This design was run with a modified .lib file in place of the original IHP SG13G2 PDK's. Gate delays, capacitances and power were changed (see the excerpt below), so these are not the results of the original IHP SG13G2. The PDK's .lef, .gds and wire RC files are unchanged.

===== src/rtl/audio_pkg.sv =====
// Shared audio definitions: sequencer state encoding, ROM note-word field
// positions, end-of-song marker and audio word width.
package audio_pkg;

  localparam int unsigned AUDIO_W = 12;
  localparam int unsigned ROM_W   = 24;

  // Note word layout: {period[23:12], duration[11:0]}
  localparam int unsigned PER_MSB = 23;
  localparam int unsigned PER_LSB = 12;
  localparam int unsigned DUR_MSB = 11;
  localparam int unsigned DUR_LSB = 0;

  // A duration of zero marks the end of the song.
  localparam logic [AUDIO_W-1:0] END_DUR = '0;

  typedef enum logic [1:0] {
    StIdle,
    StFetch,
    StLoad,
    StPlay
  } seq_state_e;

  function automatic logic [ROM_W-1:0] pack_note(input logic [AUDIO_W-1:0] per,
                                                 input logic [AUDIO_W-1:0] dur);
    return {per, dur};
  endfunction

endpackage


===== src/rtl/note_sequencer.sv =====
// Melody sequencer: walks note words in an external synchronous ROM and drives
// the PWM generator's period/h_time. Each note is held for its duration in
// ticks; the last GAP_TICKS ticks are muted so repeated pitches separate.
//
// Ports:
//   clk, rst_n       clock, asynchronous active-low reset
//   start, stop      single-cycle playback controls (stop wins over start)
//   loop             level: restart at address 0 on the end marker
//   volume           attenuation, h_time = period >> (1 + volume)
//   tick             one-cycle duration enable
//   rom_addr         registered ROM address
//   rom_data         ROM word, valid one cycle after rom_addr
//   period, h_time   to the PWM generator
//   playing          high whenever not idle
//   done             one-cycle pulse when the song ends without looping
module note_sequencer
  import audio_pkg::*;
#(
  parameter int unsigned ADDR_W    = 8,
  parameter int unsigned GAP_TICKS = 2
) (
  input  logic               clk,
  input  logic               rst_n,
  input  logic               start,
  input  logic               stop,
  input  logic               loop,
  input  logic [1:0]         volume,
  input  logic               tick,
  output logic [ADDR_W-1:0]  rom_addr,
  input  logic [ROM_W-1:0]   rom_data,
  output logic [AUDIO_W-1:0] period,
  output logic [AUDIO_W-1:0] h_time,
  output logic               playing,
  output logic               done
);

  localparam logic [AUDIO_W-1:0] GapW = AUDIO_W'(GAP_TICKS);

  seq_state_e         state;
  logic [AUDIO_W-1:0] remaining;

  logic [AUDIO_W-1:0] rom_per;
  logic [AUDIO_W-1:0] rom_dur;
  logic [AUDIO_W-1:0] h_load;
  logic [AUDIO_W-1:0] rem_dec;

  always_comb begin
    rom_per = rom_data[PER_MSB:PER_LSB];
    rom_dur = rom_data[DUR_MSB:DUR_LSB];
    h_load  = rom_per >> (3'd1 + {1'b0, volume});
    rem_dec = remaining - 12'd1;
  end

  always_ff @(posedge clk or negedge rst_n) begin
    if (!rst_n) begin
      state     <= StIdle;
      rom_addr  <= '0;
      period    <= '0;
      h_time    <= '0;
      playing   <= 1'b0;
      done      <= 1'b0;
      remaining <= '0;
    end else begin
      done <= 1'b0;
      if (stop) begin
        state     <= StIdle;
        playing   <= 1'b0;
        period    <= '0;
        h_time    <= '0;
        remaining <= '0;
      end else begin
        unique case (state)
          StIdle: begin
            period <= '0;
            h_time <= '0;
            if (start) begin
              rom_addr <= '0;
              playing  <= 1'b1;
              state    <= StFetch;
            end
          end
          // ROM registers the word at rom_addr during this cycle.
          StFetch: state <= StLoad;
          StLoad: begin
            if (rom_dur == END_DUR) begin
              if (loop) begin
                rom_addr <= '0;
                state    <= StFetch;
              end else begin
                done    <= 1'b1;
                playing <= 1'b0;
                period  <= '0;
                h_time  <= '0;
                state   <= StIdle;
              end
            end else begin
              period    <= rom_per;
              remaining <= rom_dur;
              // Notes no longer than the gap are silent throughout.
              h_time    <= (rom_dur > GapW) ? h_load : '0;
              state     <= StPlay;
            end
          end
          StPlay: begin
            if (tick) begin
              remaining <= rem_dec;
              if (rem_dec <= GapW) h_time <= '0;
              if (remaining == 12'd1) begin
                rom_addr <= rom_addr + 1'b1;  // wraps naturally
                state    <= StFetch;
              end
            end
          end
          default: state <= StIdle;
        endcase
      end
    end
  end

endmodule


===== config.mk =====
export PLATFORM = ihp-sg13g2
export DESIGN_NAME = note_sequencer
export DESIGN_NICKNAME = d
export VERILOG_FILES = /design/src/rtl/audio_pkg.sv /design/src/rtl/note_sequencer.sv
export SDC_FILE = /design/constraint.sdc
export NUM_CORES = 1
export LEC_CHECK = 0
export BUFFER_PORTS_ARGS = -buffer_cell sg13g2_buf_2
export CORE_ASPECT_RATIO = 0.8
export CORE_MARGIN = 18
export CORE_UTILIZATION = 45
export CTS_CLUSTER_SIZE = 4
export DETAILED_ROUTE_END_ITERATION = 8
export LIB_FILES = /design/modified/sg13g2_stdcell_typ_1p20V_25C.lib
export PLACE_DENSITY_LB_ADDON = 0.12
export RECOVER_POWER = 25
export SYNTH_ARGS = -nofsm -noshare
export SYNTH_HDL_FRONTEND = slang
export SYNTH_SLANG_ARGS = --single-unit

===== constraint.sdc =====
create_clock -name clk -period 3.7 [get_ports clk]
set_input_delay 0.185 -clock clk [delete_from_list [all_inputs] [get_ports clk]]
set_output_delay 0.185 -clock clk [all_outputs]
set_load 0.005 [all_outputs]

===== ihp-sg13g2_excerpts/config.mk =====
# From ihp-sg13g2/config.mk (excerpt)
# A value set with ?= is a default, which the design's own settings replace.
export DONT_USE_CELLS += \
sg13g2_lgcp_1 \
sg13g2_sighold \
sg13g2_slgcp_1 \
sg13g2_dfrbp_2
export CORE_MARGIN ?= 17.5
export PLACE_DENSITY ?= 0.65
export MIN_ROUTING_LAYER    ?= Metal2
export MAX_ROUTING_LAYER    ?= Metal5

===== ihp-sg13g2_excerpts/tech.lef =====
# From ihp-sg13g2/lef/sg13g2_tech.lef (excerpt)
LAYER Metal2
  TYPE ROUTING ;
  DIRECTION VERTICAL ;
  PITCH 0.48 ;
  WIDTH 0.20 ;
END Metal2
LAYER Metal3
  TYPE ROUTING ;
  DIRECTION HORIZONTAL ;
  PITCH 0.42 ;
  WIDTH 0.20 ;
END Metal3
LAYER Metal4
  TYPE ROUTING ;
  DIRECTION VERTICAL ;
  PITCH 0.48 ;
  WIDTH 0.20 ;
END Metal4
LAYER Metal5
  TYPE ROUTING ;
  DIRECTION HORIZONTAL ;
  PITCH 0.42 ;
  WIDTH 0.20 ;
END Metal5
# From ihp-sg13g2/lef/sg13g2_stdcell.lef (excerpt)
SITE CoreSite
  CLASS CORE ;
  SIZE 0.48 BY 3.78 ;
END CoreSite

===== ihp-sg13g2_excerpts/setRC.tcl =====
# From ihp-sg13g2/setRC.tcl (excerpt)
# Resistance in kohm and capacitance in pF, per um of wire. Final timing uses extracted values instead.
set_layer_rc -layer Metal2 -resistance 2.53519E-03 -capacitance 1.69121E-04
set_layer_rc -layer Metal3 -resistance 1.54329E-03 -capacitance 1.82832E-04
set_layer_rc -layer Metal4 -resistance 6.31424E-04 -capacitance 1.66454E-04
set_layer_rc -layer Metal5 -resistance 6.84051E-04 -capacitance 8.57431E-05
set_wire_rc -signal -resistance 2.07259E-03 -capacitance 1.73072E-04
set_wire_rc -clock -resistance 2.48603E-03 -capacitance 1.44812E-04

===== ihp-sg13g2_excerpts/modified/cells.lib =====
/* modified .lib (not the original values) */
/* An excerpt, not the whole library; the values are the modified ones that the flow read. Cells:
   for some kinds of gate, the type with the most total area after synthesis of run 1. It also
   covers part of the worst setup path after layout of run 1. Delay tables are given for some arcs
   of that path, cut to the rows and columns near its slews and loads. Of an arc's conditions, only
   those that set its delay on the path are kept. Further tables are examples, with their first few
   index points only. Other cells, attributes and tables are omitted. */
/* /design/modified/sg13g2_stdcell_typ_1p20V_25C.lib (modified) */
library (sg13g2_stdcell_typ_1p20V_25C) {
  delay_model : table_lookup;
  capacitive_load_unit (1,pf);
  leakage_power_unit : "1pW";
  time_unit : "1ns";
  voltage_unit : "1V";
  nom_voltage : 1.2;
  power_lut_template (POWER_7x7ds1) {
    variable_1 : input_transition_time;
    variable_2 : total_output_net_capacitance;
  }
  lu_table_template (TIMING_DELAY_7x7ds1) {
    variable_1 : input_net_transition;
    variable_2 : total_output_net_capacitance;
  }
  power_lut_template (passive_POWER_7x1ds1) {
    variable_1 : input_transition_time;
  }
  cell (sg13g2_a21oi_1) {
    area : 9.072;
    cell_leakage_power : 95.0159;
    pin (Y) {
      direction : "output";
      function : "!((A1*A2)+B1)";
      max_capacitance : 0.3;
      internal_power () {
        related_pin : "B1";
        rise_power (POWER_7x7ds1) {
          index_1 ("0.0186, 0.0966, 0.174");
          index_2 ("0.001, 0.0234, 0.039");
          values ( \
            "0.00189611, 0.00227442, 0.00223953", \
            "0.00184585, 0.00206401, 0.00210462", \
            "0.00197606, 0.00199928, 0.00204959" \
          );
        }
      }
    }
    pin (A1) {
      direction : "input";
      capacitance : 0.00241114;
    }
    pin (A2) {
      direction : "input";
      capacitance : 0.00243959;
    }
    pin (B1) {
      direction : "input";
      capacitance : 0.00230263;
    }
  }
  cell (sg13g2_a221oi_1) {
    area : 14.5152;
    pin (Y) {
      direction : "output";
      function : "!((A1*A2)+(B1*B2)+C1)";
      max_capacitance : 0.3;
      timing () {
        related_pin : "B1";
        timing_sense : negative_unate;
        timing_type : combinational;
        when : "(A1 * !A2 * B2 * !C1)";
        cell_rise (TIMING_DELAY_7x7ds1) {
          index_1 ("0.174, 0.3294");
          index_2 ("0.001, 0.0234");
          values ( \
            "0.147249, 0.365994", \
            "0.176736, 0.418371" \
          );
        }
      }
    }
    pin (A1) {
      direction : "input";
      capacitance : 0.00237324;
    }
    pin (A2) {
      direction : "input";
      capacitance : 0.00240198;
    }
    pin (B1) {
      direction : "input";
      capacitance : 0.00233962;
    }
    pin (B2) {
      direction : "input";
      capacitance : 0.00241647;
    }
    pin (C1) {
      direction : "input";
      capacitance : 0.00228472;
    }
  }
  cell (sg13g2_and2_1) {
    area : 9.072;
    cell_leakage_power : 59.1723;
    pin (X) {
      direction : "output";
      function : "(A*B)";
      max_capacitance : 0.3;
      timing () {
        related_pin : "A";
        timing_sense : positive_unate;
        timing_type : combinational;
        cell_rise (TIMING_DELAY_7x7ds1) {
          index_1 ("0.0186, 0.0966, 0.174");
          index_2 ("0.001, 0.0234");
          values ( \
            "0.104087, 0.212079", \
            "0.154625, 0.264145", \
            "0.187789, 0.298606" \
          );
        }
      }
    }
    pin (A) {
      direction : "input";
      capacitance : 0.00239001;
    }
    pin (B) {
      direction : "input";
      capacitance : 0.00238395;
    }
  }
  cell (sg13g2_buf_1) {
    area : 7.2576;
    cell_leakage_power : 44.1268;
    pin (X) {
      direction : "output";
      function : "A";
      max_capacitance : 0.3;
      timing () {
        related_pin : "A";
        timing_sense : positive_unate;
        timing_type : combinational;
        cell_rise (TIMING_DELAY_7x7ds1) {
          index_1 ("0.174, 0.3294");
          index_2 ("0.0234, 0.039");
          values ( \
            "0.203227, 0.255068", \
            "0.241218, 0.292961" \
          );
        }
      }
    }
    pin (A) {
      direction : "input";
      capacitance : 0.00203705;
    }
  }
  cell (sg13g2_dfrbpq_1) {
    area : 48.9888;
    cell_leakage_power : 347.151;
    pin (Q) {
      direction : "output";
      function : "IQ";
      max_capacitance : 0.3;
      timing () {
        related_pin : "CLK";
        timing_sense : non_unate;
        timing_type : rising_edge;
        cell_fall (TIMING_DELAY_7x7ds1) {
          index_1 ("0.0186, 0.0966, 0.174");
          index_2 ("0.001, 0.0234, 0.039");
          values ( \
            "0.199028, 0.269762, 0.314413", \
            "0.247543, 0.31844, 0.363268", \
            "0.280158, 0.351018, 0.395797" \
          );
        }
      }
    }
    pin (CLK) {
      direction : "input";
      capacitance : 0.00191108;
      internal_power () {
        rise_power (passive_POWER_7x1ds1) {
          index_1 ("0.0186, 0.0966, 0.174");
          values ( \
            "0.0113782, 0.0109803, 0.0110075" \
          );
        }
      }
    }
    pin (D) {
      direction : "input";
      capacitance : 0.000979538;
    }
    pin (RESET_B) {
      direction : "input";
      capacitance : 0.0035098;
    }
    ff (IQ,IQN) {
      clear : "RESET_B'";
      clocked_on : "CLK";
      next_state : "D";
    }
  }
  cell (sg13g2_inv_1) {
    area : 5.4432;
    cell_leakage_power : 44.7323;
    pin (Y) {
      direction : "output";
      function : "!(A)";
      max_capacitance : 0.3;
      timing () {
        related_pin : "A";
        timing_sense : negative_unate;
        timing_type : combinational;
        cell_rise (TIMING_DELAY_7x7ds1) {
          index_1 ("0.0186, 0.0966");
          index_2 ("0.001, 0.0234, 0.039");
          values ( \
            "0.0341374, 0.140929, 0.212707", \
            "0.0661234, 0.211449, 0.286088" \
          );
        }
      }
    }
    pin (A) {
      direction : "input";
      capacitance : 0.00209324;
    }
  }
  cell (sg13g2_mux2_1) {
    area : 18.144;
    cell_leakage_power : 93.6088;
    pin (X) {
      direction : "output";
      function : "(!S*A0)+(S*A1)";
      max_capacitance : 0.3;
      timing () {
        related_pin : "A0";
        timing_sense : positive_unate;
        timing_type : combinational;
        cell_rise (TIMING_DELAY_7x7ds1) {
          index_1 ("0.0186, 0.0966");
          index_2 ("0.001, 0.0234");
          values ( \
            "0.0793178, 0.150218", \
            "0.114972, 0.186207" \
          );
        }
      }
    }
    pin (A0) {
      direction : "input";
      capacitance : 0.00197419;
    }
    pin (A1) {
      direction : "input";
      capacitance : 0.00204807;
    }
    pin (S) {
      direction : "input";
      capacitance : 0.00358572;
    }
  }
  cell (sg13g2_nand2_1) {
    area : 7.2576;
    cell_leakage_power : 65.8089;
    pin (Y) {
      direction : "output";
      function : "!(A*B)";
      max_capacitance : 0.3;
    }
    pin (A) {
      direction : "input";
      capacitance : 0.00230874;
    }
    pin (B) {
      direction : "input";
      capacitance : 0.0023825;
    }
  }
  cell (sg13g2_nand2b_1) {
    area : 9.072;
    pin (Y) {
      direction : "output";
      function : "!(!A_N*B)";
      max_capacitance : 0.3;
      timing () {
        related_pin : "A_N";
        timing_sense : positive_unate;
        timing_type : combinational;
        cell_rise (TIMING_DELAY_7x7ds1) {
          index_1 ("0.0966, 0.174, 0.3294");
          index_2 ("0.001, 0.0234");
          values ( \
            "0.141832, 0.251465", \
            "0.176749, 0.287384", \
            "0.225948, 0.340302" \
          );
        }
      }
    }
    pin (A_N) {
      direction : "input";
      capacitance : 0.00179374;
    }
    pin (B) {
      direction : "input";
      capacitance : 0.0024203;
    }
  }
  cell (sg13g2_nand4_1) {
    area : 10.8864;
    pin (Y) {
      direction : "output";
      function : "!(A*B*C*D)";
      max_capacitance : 0.3;
      timing () {
        related_pin : "C";
        timing_sense : negative_unate;
        timing_type : combinational;
        cell_fall (TIMING_DELAY_7x7ds1) {
          index_1 ("0.3294, 0.6408, 1.263");
          index_2 ("0.001, 0.0234");
          values ( \
            "0.247733, 0.597585", \
            "0.306841, 0.730085", \
            "0.384053, 0.937468" \
          );
        }
      }
    }
    pin (A) {
      direction : "input";
      capacitance : 0.00229682;
    }
    pin (B) {
      direction : "input";
      capacitance : 0.00240827;
    }
    pin (C) {
      direction : "input";
      capacitance : 0.00242326;
    }
    pin (D) {
      direction : "input";
      capacitance : 0.00239947;
    }
  }
  cell (sg13g2_nor2_1) {
    area : 7.2576;
    cell_leakage_power : 38.1448;
    pin (Y) {
      direction : "output";
      function : "!(A+B)";
      max_capacitance : 0.3;
    }
    pin (A) {
      direction : "input";
      capacitance : 0.00276702;
    }
    pin (B) {
      direction : "input";
      capacitance : 0.00265634;
    }
  }
  cell (sg13g2_nor4_2) {
    area : 21.7728;
    pin (Y) {
      direction : "output";
      function : "!(A+B+C+D)";
      max_capacitance : 0.6;
      timing () {
        related_pin : "B";
        timing_sense : negative_unate;
        timing_type : combinational;
        cell_rise (TIMING_DELAY_7x7ds1) {
          index_1 ("0.0186, 0.0966, 0.174");
          index_2 ("0.001, 0.0468");
          values ( \
            "0.179819, 0.644243", \
            "0.222695, 0.689365", \
            "0.2506, 0.72525" \
          );
        }
      }
    }
    pin (A) {
      direction : "input";
      capacitance : 0.00524058;
    }
    pin (B) {
      direction : "input";
      capacitance : 0.00520262;
    }
    pin (C) {
      direction : "input";
      capacitance : 0.00516157;
    }
    pin (D) {
      direction : "input";
      capacitance : 0.00503591;
    }
  }
  cell (sg13g2_o21ai_1) {
    area : 9.072;
    cell_leakage_power : 53.1888;
    pin (Y) {
      direction : "output";
      function : "!((A1+A2)*B1)";
      max_capacitance : 0.3;
      timing () {
        related_pin : "B1";
        timing_sense : negative_unate;
        timing_type : combinational;
        when : "(!A1 * A2)";
        cell_fall (TIMING_DELAY_7x7ds1) {
          index_1 ("0.0186, 0.0966");
          index_2 ("0.001, 0.0234");
          values ( \
            "0.0335858, 0.137963", \
            "0.0564506, 0.181396" \
          );
        }
      }
      internal_power () {
        related_pin : "B1";
        rise_power (POWER_7x7ds1) {
          index_1 ("0.0186, 0.0966, 0.174");
          index_2 ("0.001, 0.0234");
          values ( \
            "0.00222672, 0.00290197", \
            "0.00202507, 0.00259164", \
            "0.00222003, 0.00240144" \
          );
        }
      }
    }
    pin (A1) {
      direction : "input";
      capacitance : 0.00266352;
    }
    pin (A2) {
      direction : "input";
      capacitance : 0.00263907;
    }
    pin (B1) {
      direction : "input";
      capacitance : 0.00253561;
    }
  }
  cell (sg13g2_or2_1) {
    area : 9.072;
    cell_leakage_power : 64.3412;
    pin (X) {
      direction : "output";
      function : "(A+B)";
      max_capacitance : 0.3;
      timing () {
        related_pin : "A";
        timing_sense : positive_unate;
        timing_type : combinational;
        cell_rise (TIMING_DELAY_7x7ds1) {
          index_1 ("0.0186, 0.0966");
          index_2 ("0.001, 0.0234");
          values ( \
            "0.0597487, 0.129681", \
            "0.0991422, 0.16963" \
          );
        }
      }
    }
    pin (A) {
      direction : "input";
      capacitance : 0.00167875;
    }
    pin (B) {
      direction : "input";
      capacitance : 0.00156204;
    }
  }
  cell (sg13g2_tielo) {
    area : 7.2576;
    cell_leakage_power : 37.0227;
    pin (L_LO) {
      direction : "output";
      function : "0";
    }
  }
}

Results with the modified .lib:
======== Word-level counts from Yosys, hierarchy flattened ========
Index checks and enable logic that the tools add are counted.
storage, ports and cells
  bits in registers ....................... 48
  bits of input ports ..................... 32
  output and inout port bits .............. 34
  word-level logic and storage cells ...... 79
cells by class
  $add $sub $neg .......................... 3
  $lt $le $gt $ge ......................... 2
  equal/unequal tests ..................... 17
  shift operators ......................... 1
  multiplexer cells ....................... 36
  bitwise logic cells ..................... 1
  reduce and logical (&&, ||, !) cells .... 12
operators with widths
  operator                                                                            count
  12-bit 2-to-1 mux                                                                   11
  12-bit case mux with 2 select lines                                                 2
  8-bit 2-to-1 mux                                                                    5
  12-bit case mux with 3 select lines                                                 1
  8-bit case mux with 3 select lines                                                  1
  3-bit inequality test (second input constant)                                       7
  12-bit by 1-bit equality test with 1-bit output (second input constant)             1
  12-bit by 2-bit greater-than comparator with 1-bit output (second input constant)   1
  12-bit by 2-bit less-or-equal comparator with 1-bit output (second input constant)  1
  12-bit logical NOT                                                                  1
  12-bit by 3-bit right shift with 12-bit output                                      1
  12-bit by 1-bit subtractor with 12-bit output (second input constant)               1
  2-bit 2-to-1 mux                                                                    5
  2-bit inequality test (second input constant)                                       5
  1-bit 2-to-1 mux                                                                    9
  3-bit nonzero test                                                                  3
  8-bit by 1-bit adder with 8-bit output (second input constant)                      1
  2-bit case mux with 4 select lines                                                  1
  4-bit AND reduction                                                                 2
  7-bit AND reduction                                                                 1
  3-bit AND reduction                                                                 2
  2-bit equality test (second input constant)                                         2
  4-bit inequality test (second input constant)                                       1
  4-bit nonzero test                                                                  1
  other kinds (6)                                                                     6

======== Depth between registers and ports, before layout ========
Gate-level depths: netlist of run 1.
  word-level depth ........................ 6
  mapped depth ............................ 8
  depth with buffers taken out ............ 5

======== Worst setup path after synthesis of run 1 ========
OpenSTA, ideal clock, no wires.
  path kind ............................... register to register
  start point ............................. reg remaining[3]
  end point ............................... reg rom_addr[7]
  library setup time ...................... 0.174 ns
  arrival time ............................ 1.547 ns
  required time ........................... 3.526 ns
  slack ................................... 1.979 ns
  stages on the path, launching flop included .. 7
  buffers on the path ..................... 1
  clock period less this slack ............ 1.721 ns
  cell sequence ........................... dfrbpq_1 nor4_2 and3_1 and4_1 buf_8 nand4_1 nand3_1
between the ends
  word-level cells in the longest chain between the ends .. 3
RTL lines
  element                                          line                   text
  start, declared                                  note_sequencer.sv:40   logic [AUDIO_W-1:0] remaining;
  start signal, assigned                           note_sequencer.sv:98   remaining <= rom_dur;
  start signal, assigned                           note_sequencer.sv:106  remaining <= rem_dec;
  12-bit by 1-bit equality test with 1-bit output  note_sequencer.sv:108  if (remaining == 12'd1) begin
  2-bit inequality test (no line)                  --
  7-bit AND reduction (no line)                    --
  end signal, assigned                             note_sequencer.sv:109  rom_addr <= rom_addr + 1'b1;
  end, declared                                    note_sequencer.sv:29   output logic [ADDR_W-1:0] rom_addr,
No other way between the ends.
A chain may end at the register's enable or synchronous reset.

======== Worst setup path in the final report of run 1 ========
  start point ............................. reg remaining[3]
  end point ............................... reg h_time[9]
between the ends
  word-level cells in the longest chain between the ends .. 4
RTL lines
  element                                                     line                   text
  12-bit by 1-bit subtractor with 12-bit output               note_sequencer.sv:51   rem_dec = remaining - 12'd1;
  12-bit by 2-bit less-or-equal comparator with 1-bit output  note_sequencer.sv:107  if (rem_dec <= GapW) h_time <= '0;
  3-bit inequality test (no line)                             --
  4-bit AND reduction (no line)                               --
  end signal, assigned                                        note_sequencer.sv:100  h_time <= (rom_dur > GapW) ? h_load : '0;
  end, declared                                               note_sequencer.sv:32   output logic [AUDIO_W-1:0] h_time,
No other way between the ends.

======== Use of the excerpt's cells after synthesis of run 1 ========
instances and area
  library cell                   count  total area (um^2)
  dfrbpq_1                       47     2302.5
  o21ai_1                        49     444.5
  a21oi_1                        27     244.9
  nand2_1                        32     232.2
  nor2_1                         25     181.4
  inv_1                          28     152.4
  mux2_1                         8      145.2
  nand2b_1                       15     136.1
  and2_1                         11     99.8
  buf_1                          13     94.3
  nor4_2                         4      87.1
  nand4_1                        6      65.3
  a221oi_1                       3      43.5
  or2_1                          3      27.2
  tielo                          1      7.3
  types not in the excerpt (17)  60     731.0
  total                          332    4994.9

======== Worst setup path after layout of run 1, arc by arc ========
Extracted parasitics: loads include the wires, and delays are computed at the effective capacitance, not at the whole load.
start of the path
  path kind ............................... register to register
  clock arrival at the launching flip-flop .. 0.2706 ns
arc by arc
  library cell  pins      edge in and out  wire delay to the input (ns)  input slew (ns)  load (pF)  cell delay (ns)
  dfrbpq_1      CLK -> Q  rise -> fall     0.0000                        0.0497           0.0176     0.2707
  nor4_2        B -> Y    fall -> rise     0.0001                        0.0797           0.0202     0.4088
  nand4_1       C -> Y    rise -> fall     0.0003                        0.3762           0.0084     0.3762
  a221oi_1      B1 -> Y   fall -> rise     0.0001                        0.2650           0.0186     0.3471
  buf_1         A -> X    rise -> rise     0.0002                        0.3053           0.0245     0.2389
  nand2b_1      A_N -> Y  rise -> rise     0.0004                        0.1283           0.0036     0.1689
  o21ai_1       B1 -> Y   rise -> fall     0.0000                        0.0530           0.0040     0.0586
end of the path
  arrival time ............................ 2.1408 ns
  required time ........................... 3.8070 ns
  slack ................................... 1.6662 ns

Results with the modified .lib:
==> metrics.cfg, run 1 <==
[power]
comb_power_share_pct = 11.3
ir_drop_mv = 3.85
p_leak_uw = 0.208
netSwitchingPower_uw = 169
power.share.switching_pct = 15.5
p_seq_share_pct = 67.8
clkPwrFrac_pct = 21.0
powerDensity_nw_per_um2 = 191
intPower_uw = 922

[setup_path]
worstRegToRegCells = 6
cp_data_required_time_ns = 3.81
r2r_slack_ns = 1.67
path_class = flip-flop to flip-flop
critical-path-slowest-cell = nor4_2
worstPathCellList = nor4_2, nand4_1, a221oi_1, buf_1, nand2b_1, o21ai_1
r2r_end = h_time[9]
cpPeakStageDelay_ns = 0.41
cp-end-kind = flip-flop
cp.arrival_ns = 2.14
crit_buf_inv = 1
reg2reg_from = remaining[3]
crit_family = simple AND/OR/NAND/NOR gates
path_max_fanout = 7
critPathLaunchType = flip-flop
crit_cells = 6

[clocking]
cts.path.max_buffers = 2
cts_setup_buffers = 0
clk_pin_slew_ns = 0.05
clock_latency_ns = 0.27
h-tree-depth = 3
cts-resized-gates = 0
cts_buffers = 9
cts_sinks = 47
hold_buffers = 0
cts_tree = built
clock-root-buffer = buf_4

[worst_hold_path]
whs_path_depth = 3
hp-start = rom_data[12]
min_path_type = input port to flip-flop
worstHoldEndpoint = period[0]

[status]
status = finished clean

[final_layout]
fin_area_um2 = 5700
syn2layout_area_growth_pct = 14.2
nNetsFinal = 445
layout-drive-gt1-share_pct = 19.9
layout_commonest_cell = buf_2
antenna_cells = 0
layout_common_cells = 63 x buf_2, 49 x o21ai_1, 47 x dfrbpq_1

[die]
die_y_um = 130
rows = 24
start_util_pct = 47.0
dieArea_um2 = 20000
taps = 0
fp.dieW_um = 154
core_um2 = 10600
io_pins = 66

[drt]
vias_per_cell = 6.10
num_vias = 2513
dr.pass1.iters = 5
drtIter0Drc = 117
wire_per_inst_um = 24.9
drt-total-wl_um = 10300
drc_errors = 0
ant_nets = 0

[sta]
slew_viol_final = 0
fin_crit_sh_pct = 55.0
tns_ns = 0
fin_skew_ns = 0.00939
hold_violations = 0
worst_slew_pin_slew_ns = 0.484
rsz0062_at_grt = no
period_minus_slack_ns = 2.03
finalSetupViolations = 0
maxSlewHeadroom_pct = 80.7
drv_fanout = 0
fmax_ghz = 0.492

[logic_synthesis]
avgSynthCellArea_um2 = 15.0
synth_area_um2 = 5000
yosysUniqueCellTypes = 32
yosysTopAreaCellShare_pct = 46.1
synth-seq-area-share_pct = 46.1
synth_area_leaders = dfrbpq_1 46%, o21ai_1 8.9%, a21oi_1 4.9%
syn_inst = 332
synth_seq_cells = 47
syn_nets = 364
synth_warnings = 1
synth_top_area_cell = dfrbpq_1

[global_routing]
antenna_found_initial = 0
gr-total-overflow = 0
grt_pass1_wl_um = 16200
grt.total_usage_pct = 7.09
grt_max_degree = 9
grt_pass1_vias = 2635

[placement]
dp_hpwl_um = 8140
postPlaceCellArea_um2 = 5570
finalWeightedCongestion = 0.506
io_buffers = 64

[run]
max_cap_violations = 0

==> synthesized netlist by cell type, drive strengths merged <==
cell,number
nand2,34
mux2,10
a221oi,3
nor2,25
and4,3
nand4,6
nor3,12
nand2b,15
inv,29
a22oi,5
tielo,1
nor4,5
and2,11
buf,19
mux4,2
nor2b,4
dfrbpq,47
or2,4
nand3,11
a21o,3
o21ai,49
and3,4
nand3b,3
a21oi,27
==> worst reg2reg max path, stage delays in order (launching register included) <==
cell	delay, ns
dfrbpq_1	0.27
nor4_2	0.41
nand4_1	0.38
a221oi_1	0.35
buf_1	0.24
nand2b_1	0.17
o21ai_1	0.06
==> flip-flops by register name, indices dropped and copies added (netlist names) <==
register   count
h_time        11
remaining     12
playing        1
rom_addr       8
state          2
done           1
period        12
==> per-stage QoR <==
step                power, µW  hold slack [ns]  std cells  utilization [%]  worst slack [ns]
floorplan                 821            0.247        332                -              1.98
global placement          872            0.358        402             52.4              1.61
detailed placement        873            0.365        402             52.4              1.58
CTS                      1100            0.107        412             53.7              1.64
global route             1130           0.0900        412             53.7              1.40
finish                   1090            0.126        412             53.7              1.67
==> cell families after synthesis <==
| kind of cell | after synthesis | synth area share [%] |
|---|---|---|
| AOI/OAI and AO/OA | 87 | 16.5 |
| buffers and inverters | 48 | 6.97 |
| DFF | 47 | 46.1 |
| muxes | 12 | 5.23 |
| other | 1 | 0.145 |
| and+or+nand+nor | 137 | 25.0 |
==> metal layers <==
metal	wire length, µm	vias up	global-route usage [%]
Metal1	-	1333	-
Metal2	5020	1138	16.2
Metal3	5000	37	12.5
Metal4	184	5	0
Metal5	52	-	0
==> power groups by stage <==
stage          Combinational [µW]  Sequential, µW  Clock, µW
2_1_floorplan                73.2             748          0
3_3_place_gp                  122             750          0
3_5_place_dp                  123             750          0
4_1_cts                       123             739        236
5_1_grt                       138             740        254
6_report                      123             739        229
==> cell type report <==
type,instances,area [µm²]
clock buffers,10,138
multi-input cells,236,2340
repair buffers,89,760
inverters,29,160
fillers,617,4920
tie cells,1,7.26
flip-flops and latches,47,2300
==> worst max-delay path by stage <==
stage,endpoint,start
2_1_floorplan,rom_addr[7],remaining[3]
3_3_place_gp,period[5],rom_data[10]
3_5_place_dp,period[6],rom_data[9]
4_1_cts,h_time[9],remaining[3]
5_1_grt,h_time[7],remaining[3]
6_report,h_time[9],remaining[3]
Note: power is estimated with default switching activity, not from simulation.
==> inputs of run 2 (changes only) <==
--- a/config.mk
+++ b/config.mk
@@ -5,6 +5,7 @@
 export SDC_FILE = /design/constraint.sdc
 export NUM_CORES = 1
 export LEC_CHECK = 0
+export ABC_AREA = 1
 export BUFFER_PORTS_ARGS = -buffer_cell sg13g2_buf_2
 export CORE_ASPECT_RATIO = 0.8
 export CORE_MARGIN = 18
==> constraint.sdc (replaced) <==
create_clock -name clk -period 1.9 [get_ports clk]
set_input_delay 0.095 -clock clk [delete_from_list [all_inputs] [get_ports clk]]
set_output_delay 0.095 -clock clk [all_outputs]
set_load 0.005 [all_outputs]
Results with the modified .lib:
==> run 2 against run 1 <==
- critical path depth is 4 higher
- clock-buffer cell count stayed put
- hold slack worse by 0.080 ns
- power grew to 2.8 times the previous value
- setup slack worse by 1.5 ns
- first-iteration DRC count is 4.3% lower
- register-to-register slack worse by 1.5 ns
- utilization is 1.6 points higher
- area after synthesis is 0.33% lower
- clock power is 96% higher
- combinational power grew to 7.0 times the previous value
==> metrics.cfg, run 2 <==
[setup_path]
crit_buf_inv = 2  ; was 1
r2r_slack_ns = 0.18  ; was 1.67 ns
cp.arrival_ns = 1.83  ; was 2.14 ns
reg2reg_from = remaining[5]  ; was remaining[3]
r2r_end = h_time[9]  ; unchanged
cp_data_required_time_ns = 2.01  ; was 3.81 ns
critical-path-slowest-cell = dfrbpq_1  ; was nor4_2
path_class = flip-flop to flip-flop  ; unchanged
critPathLaunchType = flip-flop  ; unchanged
worstPathCellList = nor2_2, nand2_2, inv_1, nor2b_1, nand2_1, nor2_2, a21oi_2, buf_2, o21ai_1, nand2_2  ; was nor4_2, nand4_1, a221oi_1, buf_1, nand2b_1, o21ai_1
path_max_fanout = 8  ; was 7
worstRegToRegCells = 10  ; was 6
cpPeakStageDelay_ns = 0.28  ; was 0.41 ns
crit_family = simple AND/OR/NAND/NOR gates  ; unchanged
cp-end-kind = flip-flop  ; unchanged

[logic_synthesis]
avgSynthCellArea_um2 = 14.3  ; was 15.0 µm²
synth_area_um2 = 4980  ; was 5000 µm²
syn_inst = 349  ; was 332
synth-seq-area-share_pct = 46.2  ; was 46.1%
ys_top_cells_by_count = 63 x o21ai_1, 47 x dfrbpq_1, 40 x inv_1  ; was 49 x o21ai_1, 47 x dfrbpq_1, 32 x nand2_1
synth_top_area_cell = dfrbpq_1  ; unchanged
synth-xor-area-share_pct = 1.46  ; was 0%
synth_seq_cells = 47  ; unchanged
synth_comb_area_leader = simple AND/OR/NAND/NOR gates  ; unchanged
syn_nets = 381  ; was 364
synth_compound_area_share_pct = 18.6  ; was 16.5%
yosysUniqueCellTypes = 30  ; was 32
synth_area_leaders = dfrbpq_1 46%, o21ai_1 11%, nor2_1 5.2%  ; was dfrbpq_1 46%, o21ai_1 8.9%, a21oi_1 4.9%
synth_warnings = 1  ; unchanged
yosysTopAreaCellShare_pct = 46.2  ; was 46.1%
synth.most_common_cell = o21ai_1  ; unchanged
synthMuxAreaShare_pct = 2.92  ; was 5.23%
synth_ff_type = dfrbpq_1  ; unchanged
synthSimpleGateAreaFrac_pct = 23.0  ; was 25.0%

[die]
core_um2 = 10600  ; unchanged
fp.dieW_um = 154  ; about the same
rows = 24  ; unchanged
die_y_um = 130  ; about the same
start_util_pct = 46.9  ; was 47.0%
io_pins = 66  ; unchanged
taps = 0  ; unchanged
dieArea_um2 = 20000  ; about the same

[final_layout]
layout-drive-gt1-share_pct = 25.4  ; was 19.9%
antenna_cells = 0  ; unchanged
layout_commonest_cell = buf_2  ; unchanged
top_regs = period: 12 flops, remaining: 12 flops, h_time: 11 flops  ; unchanged
fin_area_um2 = 5880  ; was 5700 µm²
layout_common_cells = 67 x buf_2, 63 x o21ai_1, 47 x dfrbpq_1  ; was 63 x buf_2, 49 x o21ai_1, 47 x dfrbpq_1
multi_input_area_um2 = 2320  ; was 2340 µm²
syn2layout_area_growth_pct = 18.0  ; was 14.2%
nNetsFinal = 478  ; was 445
nFillCells = 635  ; was 617
final_util_pct = 55.3  ; was 53.7%
ff_latch_area_um2 = 2300  ; unchanged

[sta]
fin_crit_sh_pct = 90.4  ; was 55.0%
fin_skew_ns = 0.00960  ; was 0.00939 ns
drv_fanout = 0  ; unchanged
rsz0062_at_grt = yes  ; was no
maxSlewHeadroom_pct = 88.1  ; was 80.7%
fmax_ghz = 0.582  ; was 0.492 GHz
slew_viol_final = 0  ; unchanged
worst_slew_pin_slew_ns = 0.299  ; was 0.484 ns
finalSetupViolations = 0  ; unchanged
period_minus_slack_ns = 1.72  ; was 2.03 ns
tns_ns = 0  ; unchanged
fin_hold_ws_ns = 0.0453  ; was 0.126 ns
hold_violations = 0  ; unchanged

[drt]
ant_nets = 0  ; unchanged
num_vias = 2611  ; was 2513
wire_per_inst_um = 24.1  ; was 24.9 µm
drc_errors = 0  ; unchanged
drt-total-wl_um = 10700  ; was 10300 µm
drtIter0Drc = 112  ; was 117
vias_per_cell = 5.87  ; was 6.10
dr.pass1.iters = 4  ; was 5

[worst_hold_path]
hp-start = rom_data[13]  ; was rom_data[12]
whs_path_depth = 3  ; unchanged
min_path_type = input port to flip-flop  ; unchanged
worstHoldEndpoint = period[1]  ; was period[0]

[placement]
finalWeightedCongestion = 0.467  ; was 0.506
io_buffers = 64  ; unchanged
postPlaceCellArea_um2 = 5650  ; was 5570 µm²
dp_hpwl_um = 8560  ; was 8140 µm

[clocking]
hold_buffers = 0  ; unchanged
cts.path.max_buffers = 2  ; unchanged
cts_sinks = 47  ; unchanged
h-tree-depth = 3  ; unchanged
cts_tree = built  ; unchanged
clock_latency_ns = 0.28  ; was 0.27 ns
clock-root-buffer = buf_4  ; unchanged
cts_buffers = 9  ; unchanged
clk_pin_slew_ns = 0.06  ; was 0.05 ns

[run]
max_cap_violations = 0  ; unchanged

[status]
status = finished clean  ; unchanged

[power]
ir_drop_mv = 6.62  ; was 3.85 mV
powerDensity_nw_per_um2 = 525  ; was 191 nW/µm²
p_leak_uw = 0.200  ; was 0.208 µW

[global_routing]
grt_pass1_wl_um = 16700  ; was 16200 µm
grt_max_degree = 9  ; unchanged
antenna_found_initial = 0  ; unchanged
grt.total_usage_pct = 7.34  ; was 7.09%
gr-total-overflow = 0  ; unchanged
grt_pass1_vias = 2667  ; was 2635

==> run 2: changes by cell type in the layout (fill, tap and decap cells not counted), moves of 7 or more <==
cell,before,now
buf_1,27,34
nand2_2,2,16
nor2_1,25,34
nor3_1,12,4
inv_1,28,40
o21ai_1,49,63
and2_1,11,1
nor2_2,0,12
==> run 2: logic make-up after synthesis <==
group | Yosys count
flops | 47
mux | 8
xor+xnor | 5
other cells | 1
simple gates | 132
buf+inv | 57
compound gates | 99
==> run 2: repair_timing <==
action | 4_1_cts | 5_1_grt
setup buffers | 0 | 7
setup endpoints to repair | 0 | 25
resized for setup | 0 | 9
==> run 2: worst register-to-register path, stage delays in order, from the launching register on <==
cell and delay, ns:
dfrbpq_1 0.28, nor2_2 0.14, nand2_2 0.14, inv_1 0.08, nor2b_1 0.18, nand2_1 0.14
nor2_2 0.12, a21oi_2 0.11, buf_2 0.15, o21ai_1 0.12, nand2_2 0.09
==> run 2: metal layers <==
layer	GRT usage (%)	up-vias	routed length, µm
Metal4	0	0	248
Metal1	-	1380	-
Metal5	0	-	0
Metal2	17.5	1183	5550
Metal3	12.4	48	4950
==> run 2: cell type report <==
cell class	instances	share of cell area (%)
inverters	42	4.01
multi-input cells	244	39.5
clock buffers	10	2.35
repair buffers	101	14.8
tie cells	1	0.124
flip-flops and latches	47	39.2
==> run 2: worst max-delay path by stage <==
stage	start	cells past startpoint	slack [ns]	end
2_1_floorplan	rom_addr[0]	7	0.39	rom_addr[7]
3_3_place_gp	rom_data[4]	10	0.10	h_time[9]
3_5_place_dp	remaining[1]	9	0.1	h_time[9]
4_1_cts	remaining[1]	9	0.08	h_time[9]
5_1_grt	remaining[5]	10	-0.002	h_time[9]
6_report	remaining[5]	10	0.18	h_time[9]
==> run 2: through the flow <==
| stage | std cells | worst slack, ns | power [µW] |
|---|---|---|---|
| after floorplan | 349 | 0.386 | 2300 |
| after global placement | 428 | 0.105 | 2590 |
| after detailed placement | 428 | 0.0999 | 2600 |
| after CTS | 438 | 0.0755 | 3060 |
| after global routing | 445 | -0.00182 | 3270 |
| final | 445 | 0.182 | 3090 |
==> run 2: report_power, final <==
part           internal [µW]  switching (µW)  total, µW
sequential              1670             108       1780
clock                    260             190        449
combinational            404             456        860
total                   2330             753       3090
==> inputs of run 3 (changes only) <==
--- a/config.mk
+++ b/config.mk
@@ -14,7 +14,7 @@
 export DETAILED_ROUTE_END_ITERATION = 8
 export LIB_FILES = /design/modified/sg13g2_stdcell_typ_1p20V_25C.lib
 export PLACE_DENSITY_LB_ADDON = 0.12
-export RECOVER_POWER = 25
+export RECOVER_POWER = 50
 export SYNTH_ARGS = -nofsm -noshare
 export SYNTH_HDL_FRONTEND = slang
 export SYNTH_SLANG_ARGS = --single-unit
Results with the modified .lib:
==> run 3 against run 2 <==
- combinational power shrank 2%
- utilization shrank 0.27 points
- register-to-register slack is essentially flat
- critical path depth is the same
- hold slack gained 0.0014 ns
- power shrank 0.46%
- die area is the same
- sequential cell count is the same
- sequential power is essentially flat
- cell count is the same
- clock skew grew 0.0013 ns
- routed wire length shrank 0.36%
==> metrics.cfg, run 3 (synthesized netlist as in run 2, its figures left out) <==
[status]
status = finished clean  ; unchanged

[sta]
tns_ns = 0  ; unchanged
finalSetupViolations = 0  ; unchanged
worst_slew_pin_slew_ns = 0.302  ; was 0.299 ns
fin_crit_sh_pct = 90.2  ; was 90.4%
fmax_ghz = 0.584  ; was 0.582 GHz
rsz0062_at_grt = yes  ; unchanged
fin_skew_ns = 0.0109  ; was 0.00960 ns
maxSlewHeadroom_pct = 87.9  ; was 88.1%
hold_violations = 0  ; unchanged
drv_fanout = 0  ; unchanged
fin_hold_ws_ns = 0.0467  ; was 0.0453 ns
period_minus_slack_ns = 1.71  ; was 1.72 ns
slew_viol_final = 0  ; unchanged

[setup_path]
critical-path-slowest-cell = dfrbpq_1  ; unchanged
startpoint = remaining[5]  ; unchanged
path_max_fanout = 8  ; unchanged
path_class = flip-flop to flip-flop  ; unchanged
cp-end-kind = flip-flop  ; unchanged
reg2reg_from = remaining[5]  ; unchanged
critPathLaunchType = flip-flop  ; unchanged
cp.arrival_ns = 1.82  ; was 1.83 ns
cp_data_required_time_ns = 2.01  ; about the same
cpPeakStageDelay_ns = 0.28  ; about the same
worstPathCellList = nor2_2, nand2_2, inv_1, nor2b_1, nand2_1, nor2_2, a21oi_2, buf_2, o21ai_1, nand2_2  ; unchanged

[die]
io_pins = 66  ; unchanged
fp.dieW_um = 154  ; unchanged
rows = 24  ; unchanged
die_y_um = 130  ; unchanged
taps = 0  ; unchanged
core_um2 = 10600  ; unchanged
dieArea_um2 = 20000  ; unchanged
start_util_pct = 46.9  ; unchanged

[final_layout]
top_regs = period: 12 flops, remaining: 12 flops, h_time: 11 flops  ; unchanged
layout_commonest_cell = o21ai_1  ; was buf_2
final_util_pct = 55.0  ; was 55.3%
layout_common_cells = 63 x o21ai_1, 51 x buf_2, 50 x buf_1  ; was 67 x buf_2, 63 x o21ai_1, 47 x dfrbpq_1
antenna_cells = 0  ; unchanged
fin_area_um2 = 5850  ; was 5880 µm²
layout-drive-gt1-share_pct = 21.8  ; was 25.4%
instances_no_fill = 445  ; unchanged
nNetsFinal = 478  ; unchanged
syn2layout_area_growth_pct = 17.4  ; was 18.0%
nFillCells = 645  ; was 635

[clocking]
clk_pin_slew_ns = 0.06  ; about the same
clock_latency_ns = 0.28  ; about the same
cts_sinks = 47  ; unchanged
h-tree-depth = 3  ; unchanged
hold_buffers = 0  ; unchanged
cts.path.max_buffers = 2  ; unchanged
cts_tree = built  ; unchanged
clock-root-buffer = buf_4  ; unchanged
cts_buffers = 9  ; unchanged

[global_routing]
gr-total-overflow = 0  ; unchanged
grt_pass1_wl_um = 16700  ; unchanged
antenna_found_initial = 0  ; unchanged
grt_max_degree = 9  ; unchanged
grt_pass1_vias = 2667  ; unchanged
grt.total_usage_pct = 7.34  ; unchanged

[worst_hold_path]
min_path_type = input port to flip-flop  ; unchanged
hp-start = rom_data[13]  ; unchanged

[placement]
dp_hpwl_um = 8560  ; unchanged
io_buffers = 64  ; unchanged
finalWeightedCongestion = 0.467  ; unchanged
postPlaceCellArea_um2 = 5650  ; unchanged
dp_cells = 428  ; unchanged

[drt]
drc_errors = 0  ; unchanged
num_vias = 2640  ; was 2611
drt-total-wl_um = 10700  ; about the same
drtIter0Drc = 120  ; was 112
wl_metal3_um = 4960  ; was 4950 µm
wire_per_inst_um = 24.1  ; about the same
dr.pass1.iters = 4  ; unchanged
wl_metal4_um = 316  ; was 248 µm
metal2Wirelength_um = 5430  ; was 5550 µm
vias_per_cell = 5.93  ; was 5.87
ant_nets = 0  ; unchanged

[power]
powerDensity_nw_per_um2 = 525  ; about the same
ir_drop_mv = 6.62  ; about the same
p_leak_uw = 0.200  ; about the same

[run]
max_cap_violations = 0  ; unchanged

[run 3: cell types whose count changed in the layout (fill, tap and decap cells not counted)]
cell and delta:
buf_2 -16, buf_1 +16
[run 3: final cells by class]
cell class / instances / area, µm² / area share, %
Sequential cell: 47 / 2300 / 39.4
Tie cell: 1 / 7.26 / 0.124
Clock buffer: 10 / 138 / 2.36
Timing Repair Buffer: 101 / 842 / 14.4
Multi-Input combinational cell: 244 / 2320 / 39.7
Inverter: 42 / 236 / 4.03
[run 3: worst max-delay path: cells and delay by family, from the launching register on]
family	cells	cell delay, ns
AOI/OAI and AO/OA	2	0.23
DFF	1	0.28
and+or+nand+nor	6	0.81
buffers and inverters	2	0.23
[run 3: through the flow]
step	setup WS, ns	power, µW
CTS	0.0755	3060
detailed placement	0.0999	2600
global route	-0.00182	3260
finish	0.187	3070
global placement	0.105	2590
floorplan	0.386	2300
[run 3: worst paths after layout]
| path | endpoint | slack (ns) | cells after the start |
|---|---|---|---|
| setup / recovery | h_time[9] | 0.19 | 10 |
| hold / removal | period[1] | 0.05 | 3 |
| setup reg to reg | h_time[9] | 0.19 | 10 |
| hold reg to reg | period[1] | 0.39 | 2 |
| max in group asynchronous | h_time[6] | 1.13 | 3 |
| min in group asynchronous | period[4] | 0.20 | 1 |
[run 3: report_power, final]
group,switching (µW),internal [µW]
clock,190,260
combinational,454,392
sequential,106,1670
[run 3: per-layer routing]
layer	GRT usage [%]	part of all wire [%]	vias up
Metal2	17.5	51	1203
Metal3	12.4	46	54
Metal5	0	0	-
Metal4	0	3.0	0
Metal1	-	-	1383
[run 3: what timing repair did]
item                                    in CTS  in global routing
resized for setup                            0                  9
setup buffers                                0                  7
endpoints found under the setup margin       0                 25
